**config.mk**
```make
export PLATFORM = ihp-sg13g2
export DESIGN_NAME = mem_port_arbiter_flat
export DESIGN_NICKNAME = d
export VERILOG_FILES = /design/src/rtl/y86_pkg.sv /design/src/rtl/mem_port_arbiter_if.sv /design/src/rtl/mem_port_arbiter.sv /design/src/flat_wrapper.sv
export SDC_FILE = /design/constraint.sdc
export NUM_CORES = 1
export LEC_CHECK = 0
export BUFFER_PORTS_ARGS = -buffer_cell sg13g2_buf_4
export CORE_AREA = 17 17 251 254
export DETAILED_ROUTE_END_ITERATION = 8
export DIE_AREA = 0 0 268 271
export HOLD_SLACK_MARGIN = 0.15
export PLACE_DENSITY_LB_ADDON = 0.25
export SYNTH_ARGS = -nofsm -noshare
export SYNTH_HDL_FRONTEND = slang
export SYNTH_SLANG_ARGS = --single-unit
```
**constraint.sdc**
```tcl
create_clock -name clk -period 2.45 [get_ports clk]
set_clock_uncertainty 0.1 [all_clocks]
set_input_delay 0 -clock clk [delete_from_list [all_inputs] [get_ports clk]]
set_output_delay 0 -clock clk [all_outputs]
set_load 0.005 [all_outputs]
```
**src/rtl/y86_pkg.sv**
```systemverilog
// y86_pkg -- definitions shared by the Y86-64 pipeline blocks.
//
// Holds the machine word / instruction widths, the instruction and status
// codes used across the pipeline, and the state encoding of the memory
// port arbiter that lets fetch and memory stages share one memory port.
package y86_pkg;

   localparam int WORD_W      = 64;
   localparam int INSTR_W     = 80;
   localparam int INSTR_BYTES = INSTR_W / 8;

   typedef logic [WORD_W-1:0]  word_t;
   typedef logic [INSTR_W-1:0] instr_t;

   // Instruction codes (icode field)
   localparam logic [3:0] I_HALT   = 4'h0;
   localparam logic [3:0] I_NOP    = 4'h1;
   localparam logic [3:0] I_RRMOVQ = 4'h2;
   localparam logic [3:0] I_IRMOVQ = 4'h3;
   localparam logic [3:0] I_RMMOVQ = 4'h4;
   localparam logic [3:0] I_MRMOVQ = 4'h5;
   localparam logic [3:0] I_OPQ    = 4'h6;
   localparam logic [3:0] I_JXX    = 4'h7;
   localparam logic [3:0] I_CALL   = 4'h8;
   localparam logic [3:0] I_RET    = 4'h9;
   localparam logic [3:0] I_PUSHQ  = 4'hA;
   localparam logic [3:0] I_POPQ   = 4'hB;

   // Processor status codes
   localparam logic [2:0] STAT_AOK = 3'd1;
   localparam logic [2:0] STAT_HLT = 3'd2;
   localparam logic [2:0] STAT_ADR = 3'd3;
   localparam logic [2:0] STAT_INS = 3'd4;

   // Memory port arbiter states
   typedef enum logic [2:0] {
      ARB_IDLE = 3'd0,
      ARB_DM   = 3'd1,
      ARB_IF0  = 3'd2,
      ARB_IF1  = 3'd3,
      ARB_RESP = 3'd4
   } arb_state_t;

   // Address of the second 8-byte word of a fetch; wraps modulo 2^64.
   function automatic word_t next_fetch_word(input word_t addr);
      return addr + word_t'(8);
   endfunction

endpackage

```
**src/rtl/mem_port_arbiter_if.sv**
```systemverilog
// mem_port_arbiter_if -- bundle of the arbiter's handshake signals.
//
// Groups three channels:
//   fetch  : if_req/if_addr in, if_valid/if_bytes/if_err out
//   data   : dm_req/dm_we/dm_addr/dm_wdata in, dm_valid/dm_rdata/dm_err out
//   memory : mem_req/mem_we/mem_addr/mem_wdata out, mem_ack/mem_rdata/mem_err in
// Modport slave is the arbiter's view; modport master is the view of the
// environment (pipeline stages plus unified memory).
interface mem_port_arbiter_if;
   import y86_pkg::*;

   logic   if_req;
   word_t  if_addr;
   logic   if_valid;
   instr_t if_bytes;
   logic   if_err;

   logic   dm_req;
   logic   dm_we;
   word_t  dm_addr;
   word_t  dm_wdata;
   logic   dm_valid;
   word_t  dm_rdata;
   logic   dm_err;

   logic   mem_req;
   logic   mem_we;
   word_t  mem_addr;
   word_t  mem_wdata;
   logic   mem_ack;
   word_t  mem_rdata;
   logic   mem_err;

   modport slave (
      input  if_req, if_addr,
      output if_valid, if_bytes, if_err,
      input  dm_req, dm_we, dm_addr, dm_wdata,
      output dm_valid, dm_rdata, dm_err,
      output mem_req, mem_we, mem_addr, mem_wdata,
      input  mem_ack, mem_rdata, mem_err
   );

   modport master (
      output if_req, if_addr,
      input  if_valid, if_bytes, if_err,
      output dm_req, dm_we, dm_addr, dm_wdata,
      input  dm_valid, dm_rdata, dm_err,
      input  mem_req, mem_we, mem_addr, mem_wdata,
      output mem_ack, mem_rdata, mem_err
   );

endinterface

```
**src/rtl/mem_port_arbiter.sv**
```systemverilog
// mem_port_arbiter -- shares one unified memory port between the fetch stage
// and the memory stage.
//
// Ports:
//   clk    : single clock, all state on rising edge
//   reset  : synchronous active-high reset
//   bus    : mem_port_arbiter_if.slave (fetch, data and memory channels)
//
// A data access takes one memory transaction (DM). A fetch needs 10 bytes
// and the port returns 8, so it takes two transactions (IF0 at addr, IF1 at
// addr+8). Every access ends in a one-cycle RESP state that pulses the
// matching valid. When both requesters wait in IDLE, the one not served last
// wins, so neither waits for more than one foreign access.
module mem_port_arbiter
   import y86_pkg::*;
(
   input  logic                clk,
   input  logic                reset,
   mem_port_arbiter_if.slave   bus
);

   arb_state_t state_reg, state_next;
   logic       last_dm_reg, last_dm_next;   // 1: last completed access was data
   logic       resp_dm_reg, resp_dm_next;   // which valid RESP pulses
   word_t      acc_addr_reg, acc_addr_next; // request captured at grant
   logic       acc_we_reg, acc_we_next;
   word_t      acc_wdata_reg, acc_wdata_next;
   word_t      fetch_lo_reg, fetch_lo_next; // bytes 0-7 while IF1 is pending
   instr_t     if_bytes_reg, if_bytes_next;
   logic       if_err_reg, if_err_next;
   word_t      dm_rdata_reg, dm_rdata_next;
   logic       dm_err_reg, dm_err_next;

   always_ff @(posedge clk) begin
      if (reset) begin
         state_reg     <= ARB_IDLE;
         last_dm_reg   <= 1'b0;
         resp_dm_reg   <= 1'b0;
         acc_addr_reg  <= '0;
         acc_we_reg    <= 1'b0;
         acc_wdata_reg <= '0;
         fetch_lo_reg  <= '0;
         if_bytes_reg  <= '0;
         if_err_reg    <= 1'b0;
         dm_rdata_reg  <= '0;
         dm_err_reg    <= 1'b0;
      end else begin
         state_reg     <= state_next;
         last_dm_reg   <= last_dm_next;
         resp_dm_reg   <= resp_dm_next;
         acc_addr_reg  <= acc_addr_next;
         acc_we_reg    <= acc_we_next;
         acc_wdata_reg <= acc_wdata_next;
         fetch_lo_reg  <= fetch_lo_next;
         if_bytes_reg  <= if_bytes_next;
         if_err_reg    <= if_err_next;
         dm_rdata_reg  <= dm_rdata_next;
         dm_err_reg    <= dm_err_next;
      end
   end

   always_comb begin
      state_next     = state_reg;
      last_dm_next   = last_dm_reg;
      resp_dm_next   = resp_dm_reg;
      acc_addr_next  = acc_addr_reg;
      acc_we_next    = acc_we_reg;
      acc_wdata_next = acc_wdata_reg;
      fetch_lo_next  = fetch_lo_reg;
      if_bytes_next  = if_bytes_reg;
      if_err_next    = if_err_reg;
      dm_rdata_next  = dm_rdata_reg;
      dm_err_next    = dm_err_reg;

      bus.mem_req    = 1'b0;
      bus.mem_we     = 1'b0;
      bus.mem_addr   = acc_addr_reg;
      bus.mem_wdata  = acc_wdata_reg;
      bus.if_valid   = 1'b0;
      bus.dm_valid   = 1'b0;

      unique case (state_reg)
         ARB_IDLE: begin
            // Data wins unless both request and data was served last.
            if (bus.dm_req && (!bus.if_req || !last_dm_reg)) begin
               state_next     = ARB_DM;
               acc_addr_next  = bus.dm_addr;
               acc_we_next    = bus.dm_we;
               acc_wdata_next = bus.dm_wdata;
            end else if (bus.if_req) begin
               state_next     = ARB_IF0;
               acc_addr_next  = bus.if_addr;
               acc_we_next    = 1'b0;
               acc_wdata_next = '0;
            end
         end

         ARB_DM: begin
            bus.mem_req = 1'b1;
            bus.mem_we  = acc_we_reg;
            if (bus.mem_ack) begin
               dm_rdata_next = acc_we_reg ? '0 : bus.mem_rdata;
               dm_err_next   = bus.mem_err;
               last_dm_next  = 1'b1;
               resp_dm_next  = 1'b1;
               state_next    = ARB_RESP;
            end
         end

         ARB_IF0: begin
            bus.mem_req = 1'b1;
            if (bus.mem_ack) begin
               fetch_lo_next = bus.mem_rdata;
               if (bus.mem_err) begin
                  // Faulting first word: no point reading the second one.
                  if_bytes_next = {16'h0, bus.mem_rdata};
                  if_err_next   = 1'b1;
                  last_dm_next  = 1'b0;
                  resp_dm_next  = 1'b0;
                  state_next    = ARB_RESP;
               end else begin
                  state_next    = ARB_IF1;
               end
            end
         end

         ARB_IF1: begin
            bus.mem_req  = 1'b1;
            bus.mem_addr = next_fetch_word(acc_addr_reg);
            if (bus.mem_ack) begin
               if_bytes_next = {bus.mem_rdata[15:0], fetch_lo_reg};
               if_err_next   = bus.mem_err;
               last_dm_next  = 1'b0;
               resp_dm_next  = 1'b0;
               state_next    = ARB_RESP;
            end
         end

         ARB_RESP: begin
            bus.dm_valid = resp_dm_reg;
            bus.if_valid = !resp_dm_reg;
            state_next   = ARB_IDLE;
         end

         default: state_next = ARB_IDLE;
      endcase
   end

   assign bus.if_bytes = if_bytes_reg;
   assign bus.if_err   = if_err_reg;
   assign bus.dm_rdata = dm_rdata_reg;
   assign bus.dm_err   = dm_err_reg;

endmodule

```
**src/flat_wrapper.sv**
```systemverilog
// flat-port wrapper written by rule: the top's interface ports become plain ports
module mem_port_arbiter_flat import y86_pkg::*;
  (clk, reset, bus_if_req, bus_if_addr, bus_if_valid, bus_if_bytes, bus_if_err, bus_dm_req, bus_dm_we, bus_dm_addr, bus_dm_wdata, bus_dm_valid, bus_dm_rdata, bus_dm_err, bus_mem_req, bus_mem_we, bus_mem_addr, bus_mem_wdata, bus_mem_ack, bus_mem_rdata, bus_mem_err);
  mem_port_arbiter_if bus_i ();
  input  logic clk;
  input  logic reset;
  input wire logic [$bits(bus_i.if_req)-1:0] bus_if_req;
  input wire logic [$bits(bus_i.if_addr)-1:0] bus_if_addr;
  output wire logic [$bits(bus_i.if_valid)-1:0] bus_if_valid;
  output wire logic [$bits(bus_i.if_bytes)-1:0] bus_if_bytes;
  output wire logic [$bits(bus_i.if_err)-1:0] bus_if_err;
  input wire logic [$bits(bus_i.dm_req)-1:0] bus_dm_req;
  input wire logic [$bits(bus_i.dm_we)-1:0] bus_dm_we;
  input wire logic [$bits(bus_i.dm_addr)-1:0] bus_dm_addr;
  input wire logic [$bits(bus_i.dm_wdata)-1:0] bus_dm_wdata;
  output wire logic [$bits(bus_i.dm_valid)-1:0] bus_dm_valid;
  output wire logic [$bits(bus_i.dm_rdata)-1:0] bus_dm_rdata;
  output wire logic [$bits(bus_i.dm_err)-1:0] bus_dm_err;
  output wire logic [$bits(bus_i.mem_req)-1:0] bus_mem_req;
  output wire logic [$bits(bus_i.mem_we)-1:0] bus_mem_we;
  output wire logic [$bits(bus_i.mem_addr)-1:0] bus_mem_addr;
  output wire logic [$bits(bus_i.mem_wdata)-1:0] bus_mem_wdata;
  input wire logic [$bits(bus_i.mem_ack)-1:0] bus_mem_ack;
  input wire logic [$bits(bus_i.mem_rdata)-1:0] bus_mem_rdata;
  input wire logic [$bits(bus_i.mem_err)-1:0] bus_mem_err;
  assign bus_i.if_req = bus_if_req;
  assign bus_i.if_addr = bus_if_addr;
  assign bus_if_valid = bus_i.if_valid;
  assign bus_if_bytes = bus_i.if_bytes;
  assign bus_if_err = bus_i.if_err;
  assign bus_i.dm_req = bus_dm_req;
  assign bus_i.dm_we = bus_dm_we;
  assign bus_i.dm_addr = bus_dm_addr;
  assign bus_i.dm_wdata = bus_dm_wdata;
  assign bus_dm_valid = bus_i.dm_valid;
  assign bus_dm_rdata = bus_i.dm_rdata;
  assign bus_dm_err = bus_i.dm_err;
  assign bus_mem_req = bus_i.mem_req;
  assign bus_mem_we = bus_i.mem_we;
  assign bus_mem_addr = bus_i.mem_addr;
  assign bus_mem_wdata = bus_i.mem_wdata;
  assign bus_i.mem_ack = bus_mem_ack;
  assign bus_i.mem_rdata = bus_mem_rdata;
  assign bus_i.mem_err = bus_mem_err;
  mem_port_arbiter u_core (.clk(clk), .reset(reset), .bus(bus_i));
endmodule
```
-- After elaboration in Yosys (flattened, before gate mapping)
Index checks and enable logic that the tools add are counted.
- equal/unequal tests: 10
- reduce and logical (&&, ||, !) cells: 16
- add/sub/neg operators: 1
- mux-type cells: 31
- operator list (operator ; number):
    $mux W64 ; 6
    $mux W80 ; 3
    $pmux W80 S2 ; 1
    $add A64 B4 Y64 const B ; 1
    $mux W3 ; 5
    $mux W1 ; 13
    $pmux W3 S3 ; 1
    $ne A2 B2 Y1 const B ; 4
    $eq A3 B2 Y1 const B ; 2
    $reduce_and A2 Y1 ; 3
    $reduce_and A5 Y1 ; 1
    $reduce_and A4 Y1 ; 1
    $reduce_bool A2 Y1 ; 2
    $eq A3 B1 Y1 const B ; 1
    $eq A3 B3 Y1 const B ; 1
    $logic_not A3 Y1 ; 1
    $ne A3 B2 Y1 const B ; 1
    $pmux W1 S3 ; 1
    $reduce_and A3 Y1 ; 1
    $reduce_bool A3 Y1 ; 1
    $reduce_or A3 Y1 ; 1
    $logic_not A1 Y1 ; 2
    $ne A2 B1 Y1 const B ; 1
    $pmux W1 S2 ; 1
    3 further kinds ; 3
- word-level logic and storage cells: 68
- register bits after elaboration: 343
- output and inout bits: 278

-- Logic depth before layout (Yosys ltp)
Gate-level depths: netlist of run 1.
- depth in word-level cells: 5
- depth in mapped cells: 9
- depth with buffers taken out: 5

-- Worst setup path before layout of run 1
OpenSTA, ideal clock, no wires.
- path type: reg2out
- start point: register u_core.acc_addr_reg[5]
- end point: output bus_mem_addr[28]
- path slack: 1.185 ns
- arrival: 1.165 ns
- path buffers: 2
- cell stages (with the launch flop): 8
- cell sequence: dfrbpq_1 > nand4_1 > buf_1 > or4_1 > buf_2 > nor4_2 > nand3_1 > xnor2_1
- longest elaborated chain between the ends: 2
- ends and longest elaborated chain (item ; line ; source):
    start: declaration ; mem_port_arbiter.sv:25 ; word_t acc_addr_reg, acc_addr_next;
    start signal: assignment ; mem_port_arbiter.sv:51 ; acc_addr_reg <= acc_addr_next;
    $add A64 B4 Y64 ; y86_pkg.sv:46 ; return addr + word_t'(8);
    $mux W64 ; mem_port_arbiter.sv:82 ; unique case (state_reg)
    end: declaration ; flat_wrapper.sv:21 ; output wire logic [$bits(bus_i.mem_addr)-1:0] bus_mem_addr;
No other way between the ends.

-- Worst setup path after layout of run 1
- start point: register u_core.acc_addr_reg[11]
- end point: output bus_mem_addr[37]
Same word-level chain as after synthesis.

==> flow_summary_export.csv, run 1 <==
group,metric,value,unit
run_status,status,"finished clean",
clock_tree,cts_inserted_buffers,52,
power_and_ir_drop,max-vdd-ir-drop,5.43,mV
worst_setup_path,slowest_delay,330,ps
worst_setup_path,cp.required,2350,ps
power_and_ir_drop,leakage,883,nW
hold_path,holdPathEnd,"u_core.bus.if_bytes[69]$_SDFFE_PP0P_",
timing,finalSetupTns,0,ps
hold_path,worstHoldPathCells,4,
drt,wl,136000,microns
hold_path,min-delay-start,"bus_mem_rdata[5]",
timing,period_share,0.968,
clock_tree,clk_latency,330,ps
power_and_ir_drop,sw_frac_of_total,0.227,
clock_tree,clock-root-buffer,"buf_8",
drt,postRouteAntennaNets,0,
worst_setup_path,cp_max_fo,7,
place,numPortBuffers,540,
cells_and_area,diodes,0,
grt,grt_pass1_vias,20700,
place,pre_cts_ws,540,ps
die,start_util,0.565,
timing,fin_crit,2370,ps
drt,drc,0,
timing,tightest_slew,677,ps
power_and_ir_drop,internal-power,12.7,mW
grt,grt_overflow_total,0,
worst_setup_path,ff2ff_setup_slack,110,ps
die,die_area,0.0726,sq mm
worst_setup_path,slowest_stage,"nor4_2",
timing,fmax,422,MHz
worst_setup_path,cp-start-kind,"register",
grt,antenna_found_initial,0,
drt,via_count,22300,
cells_and_area,fillers,1123,
worst_setup_path,end_kind,"primary output",
yosys,ys_types,30,
clock_tree,tritoncts,"done",
yosys,synth.avg_cell_area,17.1,sq um
die,core.rowCount,62,
power_and_ir_drop,pwr_density_cell,327,mW/mm^2
cells_and_area,seq_area,0.0168,sq mm
cells_and_area,layout.nets,3461,
worst_setup_path,cp_cell_sequence,"nand4_1 > or4_1 > nor4_2 > buf_1 > nand4_1 > xnor2_1 > buf_4",
timing,drv_fanout,0,
power_and_ir_drop,pwr-share-comb,0.178,
grt,grt_max_degree,9,
yosys,synth_seq_cells,343,
cells_and_area,area_delta_synth_final,63.4,%
clock_tree,cts_buffer_depth,3,
die,die_w,268,microns
timing,setup_ws,78.0,ps
flow_run,maxCapViolations,0,
hold_path,hp-class,"in -> reg",
place,placed_cells,2742,
worst_setup_path,r2r-end,"u_core.bus.mem_wdata[54]$_SDFFE_PP0P_",
die,dieHeight,271,microns
grt,grt_util_all_layers,0.220,
drt,viasPerCell,6.95,
timing,hold_viol,0,
yosys,syn_inst,1807,
cells_and_area,multi_input_area,0.0127,sq mm
die,ios,541,
drt,drt_iter0_drc,2792,
worst_setup_path,critPathArrivalTime,2270,ps
drt,routedWlPerCell,42.6,microns
cells_and_area,layout-drive-gt1-share,0.196,
yosys,synth-warning-count,1,
die,core,0.0547,sq mm
yosys,syn-cell-area,0.0309,sq mm
yosys,yosysSeqAreaShare,0.544,
worst_setup_path,r2r_start,"u_core.state_reg[2]$_SDFFE_PP0P_",
power_and_ir_drop,switchingPower,3.74,mW
cells_and_area,fin_cells,3202,
die,num_tap_cells,0,
worst_setup_path,startpoint,"u_core.acc_addr_reg[11]$_SDFFE_PP0P_",
yosys,yosys_most_used_dff,"dfrbpq_1",
timing,finalSetupViolations,0,
place,gp_congestion,0.632,
worst_setup_path,crit_top_cell,"nand4_1",
cells_and_area,largest_register_ff_count,80,
drt,firstDrtPassIters,5,
power_and_ir_drop,clkPwrFrac,0.306,
worst_setup_path,reg2reg_depth,9,
clock_tree,clkSinkCount,343,
place,dp_hpwl,67500,microns
timing,slew_headroom,0.730,
grt,grt_first_pass_wirelength,179000,microns
clock_tree,htreeDepth,3,
timing,report.final.slew_viol_count,0,
clock_tree,cts.clk_slew.worst_paths,30,ps
power_and_ir_drop,seq_power_share,0.516,
worst_setup_path,path_class,"reg -> out",
==> Yosys cell counts (10+ instances only) <==
library cell | count | area, sq um
a21oi_1 | 147 | 1330
xor2_1 | 15 | 218
and3_1 | 10 | 127
buf_2 | 39 | 354
nand4_1 | 14 | 152
nor3_1 | 134 | 1220
xnor2_1 | 46 | 668
a22oi_1 | 66 | 716
nand3_1 | 40 | 363
dfrbpq_1 | 343 | 16800
buf_1 | 123 | 893
mux2_1 | 130 | 2360
nor2_1 | 339 | 2460
nand3b_1 | 66 | 838
nand2_1 | 241 | 1750
==> power by group through the flow <==
stage / clock, mW / sequential [mW] / combinational (mW)
global route: 5.13 / 8.53 / 3.06
global placement: 0 / 8.47 / 2.03
finish: 5.04 / 8.51 / 2.94
CTS: 4.76 / 8.43 / 2.55
floorplan: 0 / 8.38 / 1.04
detailed placement: 0 / 8.49 / 2.08
==> how the worst max path moves through the flow <==
stage,end,depth (start not counted)
after floorplan,bus_mem_addr[28],7
after global placement,bus_mem_addr[42],7
after detailed placement,bus_mem_addr[40],7
after CTS,bus_mem_addr[40],7
after global routing,bus_mem_addr[52],7
final,bus_mem_addr[37],7
==> through the flow <==
| stage | area (sq um) | power (mW) | hold WS (ps) | utilization |
|---|---|---|---|---|
| floorplan | 33400 | 9.42 | 5.76 | - |
| global placement | 41500 | 10.5 | 79.0 | 0.759 |
| detailed placement | 41500 | 10.6 | 82.1 | 0.759 |
| CTS | 50300 | 15.7 | 151 | 0.920 |
| global route | 50400 | 16.7 | 149 | 0.923 |
| finish | 50400 | 16.5 | 169 | 0.923 |
==> final cells by class <==
type                    count  share of cell area
clock buffers              57              0.0474
inverters                   9            0.000971
repair buffers           1162               0.318
multi-input cells        1287               0.252
tie cells                 343              0.0493
clock inverters             1            0.000108
flip-flops and latches    343               0.333
==> logic make-up after synthesis <==
| kind of cell | share of synthesized area |
|---|---|
| AND/OR/NAND/NOR | 0.239 |
| multiplexers | 0.0764 |
| XOR/XNOR | 0.0287 |
| other | 0.000235 |
| AO/OA/AOI/OAI | 0.0667 |
| flip-flops | 0.544 |
| buffers and inverters | 0.0449 |
==> metal layers <==
metal	vias up	GRT usage	wire length, microns
Metal4	78	0.0760	25200
Metal2	10800	0.577	62500
Metal1	8840	-	-
Metal3	2496	0.271	47900
Metal5	-	0.00127	633
==> layout by cell type, fill, tap and decap left out <==
cell,n
nor2_2,2
or4_1,3
nand2b_1,3
buf_8,11
nand2_1,241
and3_1,10
or3_1,1
buf_1,207
nand3b_1,66
nor2b_1,4
buf_2,14
a22oi_1,66
inv_1,10
tiehi,343
buf_16,48
nor4_2,3
dlygate4sd3_1,395
nor4_1,4
a21oi_1,147
o21ai_1,1
nor2_1,338
nand3_1,40
nand4_1,14
xnor2_1,46
xor2_1,15
buf_4,544
and4_1,6
mux2_1,130
and2_1,9
nor3_1,134
nor3_2,4
dfrbpq_1,343
==> critical path: cells and delay by family (launching register included) <==
| family | cells | cell delay [ps] |
|---|---|---|
| xor gates and xnor gates | 1 | 140 |
| and+or+nand+nor | 4 | 1160 |
| DFF | 1 | 250 |
| buffers and inverters | 2 | 390 |
==> what timing repair did <==
| item | 4_1_cts | 5_1_grt |
|---|---|---|
| hold buffers | 390 | 5 |
| endpoints found under the hold margin | 343 | 5 |
| gates resized for setup | 0 | 2 |
| setup buffers | 0 | 7 |
| setup endpoints to repair | 0 | 19 |
No activity file was read; power rests on OpenSTA's default activity.
==> run 2, diff against run 1 <==
--- a/config.mk
+++ b/config.mk
@@ -6,11 +6,13 @@
 export NUM_CORES = 1
 export LEC_CHECK = 0
 export BUFFER_PORTS_ARGS = -buffer_cell sg13g2_buf_4
-export CORE_AREA = 17 17 251 254
+export CELL_PAD_IN_SITES_DETAIL_PLACEMENT = 1
+export CELL_PAD_IN_SITES_GLOBAL_PLACEMENT = 2
+export CORE_AREA = 17 17 307 310
 export DETAILED_ROUTE_END_ITERATION = 8
-export DIE_AREA = 0 0 268 271
+export DIE_AREA = 0 0 324 327
 export HOLD_SLACK_MARGIN = 0.15
-export PLACE_DENSITY_LB_ADDON = 0.25
+export PLACE_DENSITY_LB_ADDON = 0.1
 export SYNTH_ARGS = -nofsm -noshare
 export SYNTH_HDL_FRONTEND = slang
 export SYNTH_SLANG_ARGS = --single-unit
==> run 2 against run 1 <==
  * Design area shrank 1.9%
  * Non-clock buffer count shrank 73
  * Wire length shrank 29%
  * Hold slack gained 21 ps
  * Core utilization shrank 34 points
  * Clock power grew 2%
  * Critical path depth grew 1
  * Setup slack gained 220 ps
  * Sequential share of layout area grew 0.65 points
  * Critical endpoint is now u_core.bus.mem_wdata[58]$_SDFFE_PP0P_
  * Largest cell class unchanged
  * Highest routed layer is now Metal4
==> flow_summary_export.csv, run 2 (synthesized netlist as in run 1, its figures left out) <==
group,metric,value,unit
drt,via_count,16600,
worst_setup_path,path_buf_inv,4,
flow_run,maxCapViolations,0,
worst_setup_path,end_kind,"register",
place,dp_hpwl,72800,microns
power_and_ir_drop,max-vdd-ir-drop,7.89,mV
place,pre_cts_ws,453,ps
run_status,status,"finished clean",
timing,finalSetupViolations,0,
timing,finalSetupTns,0,ps
cells_and_area,multi_input_area,0.0127,sq mm
grt,grt_first_pass_wirelength,143000,microns
timing,slew_headroom,0.774,
die,die_w,324,microns
drt,wl_metal4,1950,microns
clock_tree,cts.clk_slew.worst_paths,30,ps
drt,viasPerCell,5.31,
timing,fin_crit,2150,ps
clock_tree,htreeDepth,3,
worst_setup_path,path_class,"reg -> reg",
cells_and_area,design_area,0.0495,sq mm
worst_setup_path,cp-start-kind,"register",
drt,drc,0,
cells_and_area,layout-drive-gt1-share,0.199,
place,gp_congestion,0.612,
power_and_ir_drop,pwr_density_cell,326,mW/mm^2
die,die_area,0.106,sq mm
timing,period_share,0.879,
clock_tree,clkSinkCount,343,
grt,antenna_found_initial,0,
die,ios,541,
timing,tightest_slew,566,ps
clock_tree,cts_buffer_depth,3,
cells_and_area,seq_area,0.0168,sq mm
drt,postRouteAntennaNets,0,
worst_setup_path,slowest_stage,"dlygate4sd3_1",
die,core.rowCount,77,
worst_setup_path,cp_max_fo,8,
grt,grt_util_all_layers,0.117,
die,dieHeight,327,microns
clock_tree,cts_inserted_buffers,52,
die,core,0.0842,sq mm
cells_and_area,final_common_cell,"buf_4",
cells_and_area,fillers,5409,
timing,rsz0062_at_grt,"false",
worst_setup_path,cp_cell_sequence,"buf_1 > nor3_1 > nand2b_1 > buf_1 > buf_1 > a22oi_1 > nor2_1 > dlygate4sd3_1",
grt,grt_pass1_vias,18400,
drt,firstDrtPassIters,4,
worst_setup_path,critPathArrivalTime,2220,ps
drt,wl_metal3,40400,microns
grt,grt_overflow_total,0,
worst_setup_path,cp.required,2510,ps
hold_path,hp-class,"in -> reg",
place,numPortBuffers,540,
die,start_util,0.366,
power_and_ir_drop,leakage,2300,nW
timing,fmax,464,MHz
timing,hold_viol,0,
clock_tree,clk_latency,280,ps
clock_tree,cts_setup_buffers,0,
worst_setup_path,crit_top_cell,"buf_1",
die,num_tap_cells,0,
timing,whs,190,ps
timing,setup_ws,296,ps
worst_setup_path,slowest_delay,390,ps
timing,drv_fanout,0,
worst_setup_path,crit_family,"buffers and inverters",
place,post_dp_cell_area,0.0415,sq mm
clock_tree,tritoncts,"done",
grt,grt_max_degree,9,
drt,routedWlPerCell,30.8,microns
cells_and_area,area_delta_synth_final,60.3,%
clock_tree,clock-root-buffer,"buf_16",
cells_and_area,most-common-layout-cells,"540 x buf_4, 343 x dfrbpq_1, 343 x tiehi",
cells_and_area,largest_register_ff_count,80,
cells_and_area,diodes,0,
timing,report.final.slew_viol_count,0,
drt,wl_metal2,54100,microns
cells_and_area,layout.nets,3388,
power_and_ir_drop,total_power,16.1,mW
drt,wl,96400,microns
drt,drt_iter0_drc,726,
[run 2: cell count changes in the layout (fill, tap and decap cells not counted), moves of 4 or more]
cell / change
buf_16: +9
buf_1: -8
dlygate4sd3_1: -65
buf_2: +4
buf_4: -4
buf_8: -9
[run 2: timing repair]
item / 4_1_cts / 5_1_grt
hold buffers: 329 / 1
gates resized for setup: 0 / 0
hold endpoints to repair: 343 / 1
[run 2: worst paths after layout]
check	slack, ps	startpoint	cells after the start	end
worst max-delay path	300	u_core.state_reg[2]$_SDFFE_PP0P_	8	u_core.bus.mem_wdata[58]$_SDFFE_PP0P_
worst min register to register	190	u_core.bus.if_bytes[70]$_SDFFE_PP0P_	2	u_core.bus.if_bytes[70]$_SDFFE_PP0P_
worst min-delay path	190	bus_dm_wdata[3]	4	u_core.bus.mem_wdata[3]$_SDFFE_PP0P_
worst max register to register	300	u_core.state_reg[2]$_SDFFE_PP0P_	8	u_core.bus.mem_wdata[58]$_SDFFE_PP0P_
[run 2: cell type report]
class | count | share of cell area
Tie cell | 343 | 0.0503
Clock inverter | 1 | 0.000110
Inverter | 9 | 0.000990
Sequential cell | 343 | 0.340
Timing Repair Buffer | 1089 | 0.301
Multi-Input combinational cell | 1287 | 0.256
Clock buffer | 57 | 0.0522
[run 2: through the flow]
step                std cells  utilization
global placement         2741        0.493
finish                   3129        0.587
CTS                      3128        0.587
global route             3129        0.587
floorplan                2149            -
detailed placement       2741        0.493
[run 2: layer usage]
metal / vias to the layer above / share of wire / GRT usage
Metal4: 0 / 0.020 / 0.00327
Metal1: 8692 / - / -
Metal2: 7755 / 0.56 / 0.303
Metal5: - / 0 / 0
Metal3: 175 / 0.42 / 0.176
[run 2: tightest hold or removal path, delay by kind of cell]
| family | cells | cell delay [ps] |
|---|---|---|
| buffers and inverters | 2 | 440 |
| AOI/OAI and AO/OA | 1 | 60 |
| and+or+nand+nor | 1 | 40 |
[run 2: where the power goes]
| group | internal [mW] | switching (mW) |
|---|---|---|
| logic | 1.41 | 1.15 |
| clock network | 3.38 | 1.77 |
| registers | 8.17 | 0.253 |
==> run 3, diff against run 2 <==
--- a/config.mk
+++ b/config.mk
@@ -5,14 +5,16 @@
 export SDC_FILE = /design/constraint.sdc
 export NUM_CORES = 1
 export LEC_CHECK = 0
+export ABC_AREA = 1
 export BUFFER_PORTS_ARGS = -buffer_cell sg13g2_buf_4
-export CELL_PAD_IN_SITES_DETAIL_PLACEMENT = 1
-export CELL_PAD_IN_SITES_GLOBAL_PLACEMENT = 2
-export CORE_AREA = 17 17 307 310
+export CELL_PAD_IN_SITES_DETAIL_PLACEMENT = 0
+export CELL_PAD_IN_SITES_GLOBAL_PLACEMENT = 1
+export CORE_AREA = 17 17 279 282
 export DETAILED_ROUTE_END_ITERATION = 8
-export DIE_AREA = 0 0 324 327
+export DIE_AREA = 0 0 296 299
 export HOLD_SLACK_MARGIN = 0.15
 export PLACE_DENSITY_LB_ADDON = 0.1
+export SKIP_CTS_REPAIR_TIMING = 1
 export SYNTH_ARGS = -nofsm -noshare
 export SYNTH_HDL_FRONTEND = slang
 export SYNTH_SLANG_ARGS = --single-unit
==> run 3 against run 2 <==
  * Flip-flop and latch count unchanged
  * Hold slack got worse by 31 ps
  * Design area increased by 1.3%
  * Setup slack got worse by 290 ps
  * Sequential power increased by 19%
  * Sequential share of layout area decreased by 0.43 points
  * Clock power decreased by 6.8%
  * Wire length decreased by 1.0%
  * Die area decreased by 16%
  * Highest routed layer is now Metal5
==> flow_summary_export.csv, run 3 <==
group,metric,value,unit
worst_setup_path,cp_max_fo,4,
yosys,yosys.area_share.simple,0.141,
clock_tree,clkSinkCount,343,
grt,antenna_found_initial,0,
die,ios,541,
run_status,status,"finished clean",
hold_path,holdPathEnd,"u_core.acc_addr_reg[49]$_SDFFE_PP0P_",
drt,wl,95400,microns
grt,grt_pass1_vias,16600,
drt,firstDrtPassIters,5,
timing,finalSetupViolations,0,
clock_tree,cts.clk_slew.worst_paths,30,ps
cells_and_area,fin_cells,3310,
place,pre_cts_ws,139,ps
yosys,synth_seq_cells,343,
yosys,synth-warning-count,1,
drt,viasPerCell,5.57,
clock_tree,cts_inserted_buffers,52,
drt,postRouteAntennaNets,0,
worst_setup_path,r2r-end,"u_core.acc_addr_reg[55]$_SDFFE_PP0P_",
timing,report.final.slew_viol_count,0,
grt,grt_util_all_layers,0.119,
yosys,yosysMostFrequentCell,"a21oi_1",
worst_setup_path,slowest_stage,"dfrbpq_2",
worst_setup_path,cp.depth,14,
timing,rsz0062_at_grt,"true",
drt,via_count,18400,
yosys,ys_types,23,
die,dieHeight,299,microns
worst_setup_path,r2r_start,"u_core.state_reg[2]$_SDFFE_PP0P_",
timing,whs,159,ps
worst_setup_path,critPathArrivalTime,2350,ps
clock_tree,cts_buffer_depth,3,
grt,grt_first_pass_wirelength,122000,microns
drt,drc,0,
die,die_w,296,microns
hold_path,min-delay-start,"bus_if_addr[49]",
cells_and_area,final_common_cell,"buf_4",
worst_setup_path,cp-start-kind,"register",
cells_and_area,most-common-layout-cells,"542 x buf_4, 415 x dlygate4sd3_1, 366 x a21oi_1",
die,core.rowCount,69,
yosys,syn-cell-area,0.0298,sq mm
power_and_ir_drop,leakage,1590,nW
cells_and_area,largest_register_ff_count,80,
hold_path,worstHoldPathCells,4,
cells_and_area,layout-drive-gt1-share,0.194,
yosys,synth.area.top_cells,"dfrbpq_1 56%, a21oi_1 11%, nand2_1 4.8%",
place,dp_hpwl,69500,microns
place,placed_cells,2801,
timing,fin_crit,2450,ps
die,core,0.0682,sq mm
yosys,synth.avg_cell_area,16.1,sq um
yosys,ys_top_cells_by_count,"366 x a21oi_1, 343 x dfrbpq_1, 198 x nand2_1",
worst_setup_path,path_buf_inv,4,
yosys,yosys_most_used_dff,"dfrbpq_1",
yosys,synth_xor_area_frac,0.0229,
timing,hold_viol,0,
worst_setup_path,cp.required,2350,ps
yosys,syn_inst,1847,
worst_setup_path,crit_top_cell,"nand4_1",
clock_tree,clk_latency,330,ps
worst_setup_path,ff2ff_setup_slack,230,ps
die,num_tap_cells,0,
worst_setup_path,slowest_delay,200,ps
timing,setup_ws,4.91,ps
place,gp_congestion,0.639,
timing,drv_fanout,0,
worst_setup_path,crit_family,"simple AND/OR/NAND/NOR gates",
cells_and_area,area_delta_synth_final,68.5,%
place,numPortBuffers,540,
yosys,yosysSeqAreaShare,0.565,
power_and_ir_drop,pwr_density_cell,415,mW/mm^2
drt,drt_iter0_drc,1472,
yosys,synth_top_area_cell,"dfrbpq_1",
clock_tree,tritoncts,"done",
clock_tree,htreeDepth,3,
worst_setup_path,path_class,"reg -> out",
die,start_util,0.436,
timing,slew_headroom,0.823,
yosys,yosysTopAreaCellShare,0.565,
grt,grt_overflow_total,0,
cells_and_area,design_area,0.0501,sq mm
drt,routedWlPerCell,28.8,microns
timing,fmax,409,MHz
flow_run,maxCapViolations,0,
cells_and_area,fillers,2995,
grt,grt_max_degree,9,
clock_tree,clock-root-buffer,"buf_8",
cells_and_area,layout.nets,3569,
worst_setup_path,reg2reg_depth,9,
worst_setup_path,end_kind,"primary output",
power_and_ir_drop,max-vdd-ir-drop,7.65,mV
hold_path,hp-class,"in -> reg",
cells_and_area,diodes,0,
place,post_dp_cell_area,0.0406,sq mm
timing,period_share,0.998,
yosys,muxShareOfSynthArea,0,
yosys,synth_comb_area_leader,"compound AO/OA/AOI/OAI gates",
worst_setup_path,cp_cell_sequence,"inv_4 > nand3_1 > nor2_2 > nand4_1 > buf_2 > nor3_2 > nand4_1 > buf_2 > nor3_2 > nand4_1 > nor3_2 > nand4_1 > nand2_1 > buf_4",
timing,tightest_slew,444,ps
yosys,synth_compound_area_frac,0.204,
die,die_area,0.0885,sq mm
[run 3: per-layer routing]
layer,vias up,track usage,routed length [microns]
Metal1,9202,-,-
Metal2,8613,0.287,50500
Metal3,623,0.195,39800
Metal4,6,0.00521,5150
Metal5,-,0,35
[run 3: worst min-delay path, cell delays in order]
cell	delay, ps
buf_4	60
a21oi_1	60
a21oi_1	60
dlygate4sd3_1	370
[run 3: where the power goes]
part	switching (mW)	internal [mW]
Clock	1.70	3.10
Combinational	2.95	3.02
Sequential	0.587	9.43
Total	5.24	15.6
[run 3: worst max-delay path by stage]
stage                     slack [ps]          endpoint                              from
after floorplan                  650  bus_mem_addr[59]  u_core.state_reg[0]$_SDFFE_PP0P_
after global placement           200  bus_mem_addr[60]  u_core.state_reg[0]$_SDFFE_PP0P_
after detailed placement         140  bus_mem_addr[56]  u_core.state_reg[1]$_SDFFE_PP0P_
after CTS                       -240  bus_mem_addr[56]  u_core.state_reg[1]$_SDFFE_PP0P_
after global routing            -180  bus_mem_addr[61]  u_core.state_reg[2]$_SDFFE_PP0P_
final                              5  bus_mem_addr[63]  u_core.state_reg[2]$_SDFFE_PP0P_
[run 3: final cells by class]
cell class	instances	area, sq um	area share
multi-input cells	1202	11000	0.220
tie cells	343	2490	0.0497
inverters	142	778	0.0155
repair buffers	1222	16600	0.331
flip-flops and latches	343	16800	0.335
clock buffers	57	2390	0.0477
clock inverters	1	5.44	0.000109
[run 3: per-stage QoR]
step | setup TNS (ps) | power (mW) | utilization
finish | 0 | 20.8 | 0.735
global route | -2040 | 21.6 | 0.735
CTS | -2450 | 19.7 | 0.630
detailed placement | 0 | 14.9 | 0.595
global placement | 0 | 14.8 | 0.595
floorplan | 0 | 12.2 | -
[run 3: cell families after synthesis]
| kind of cell | count (synthesis) |
|---|---|
| AOI/OAI and AO/OA | 629 |
| and+or+nand+nor | 526 |
| DFF | 343 |
| buffers and inverters | 301 |
| xor gates and xnor gates | 47 |
| other | 1 |
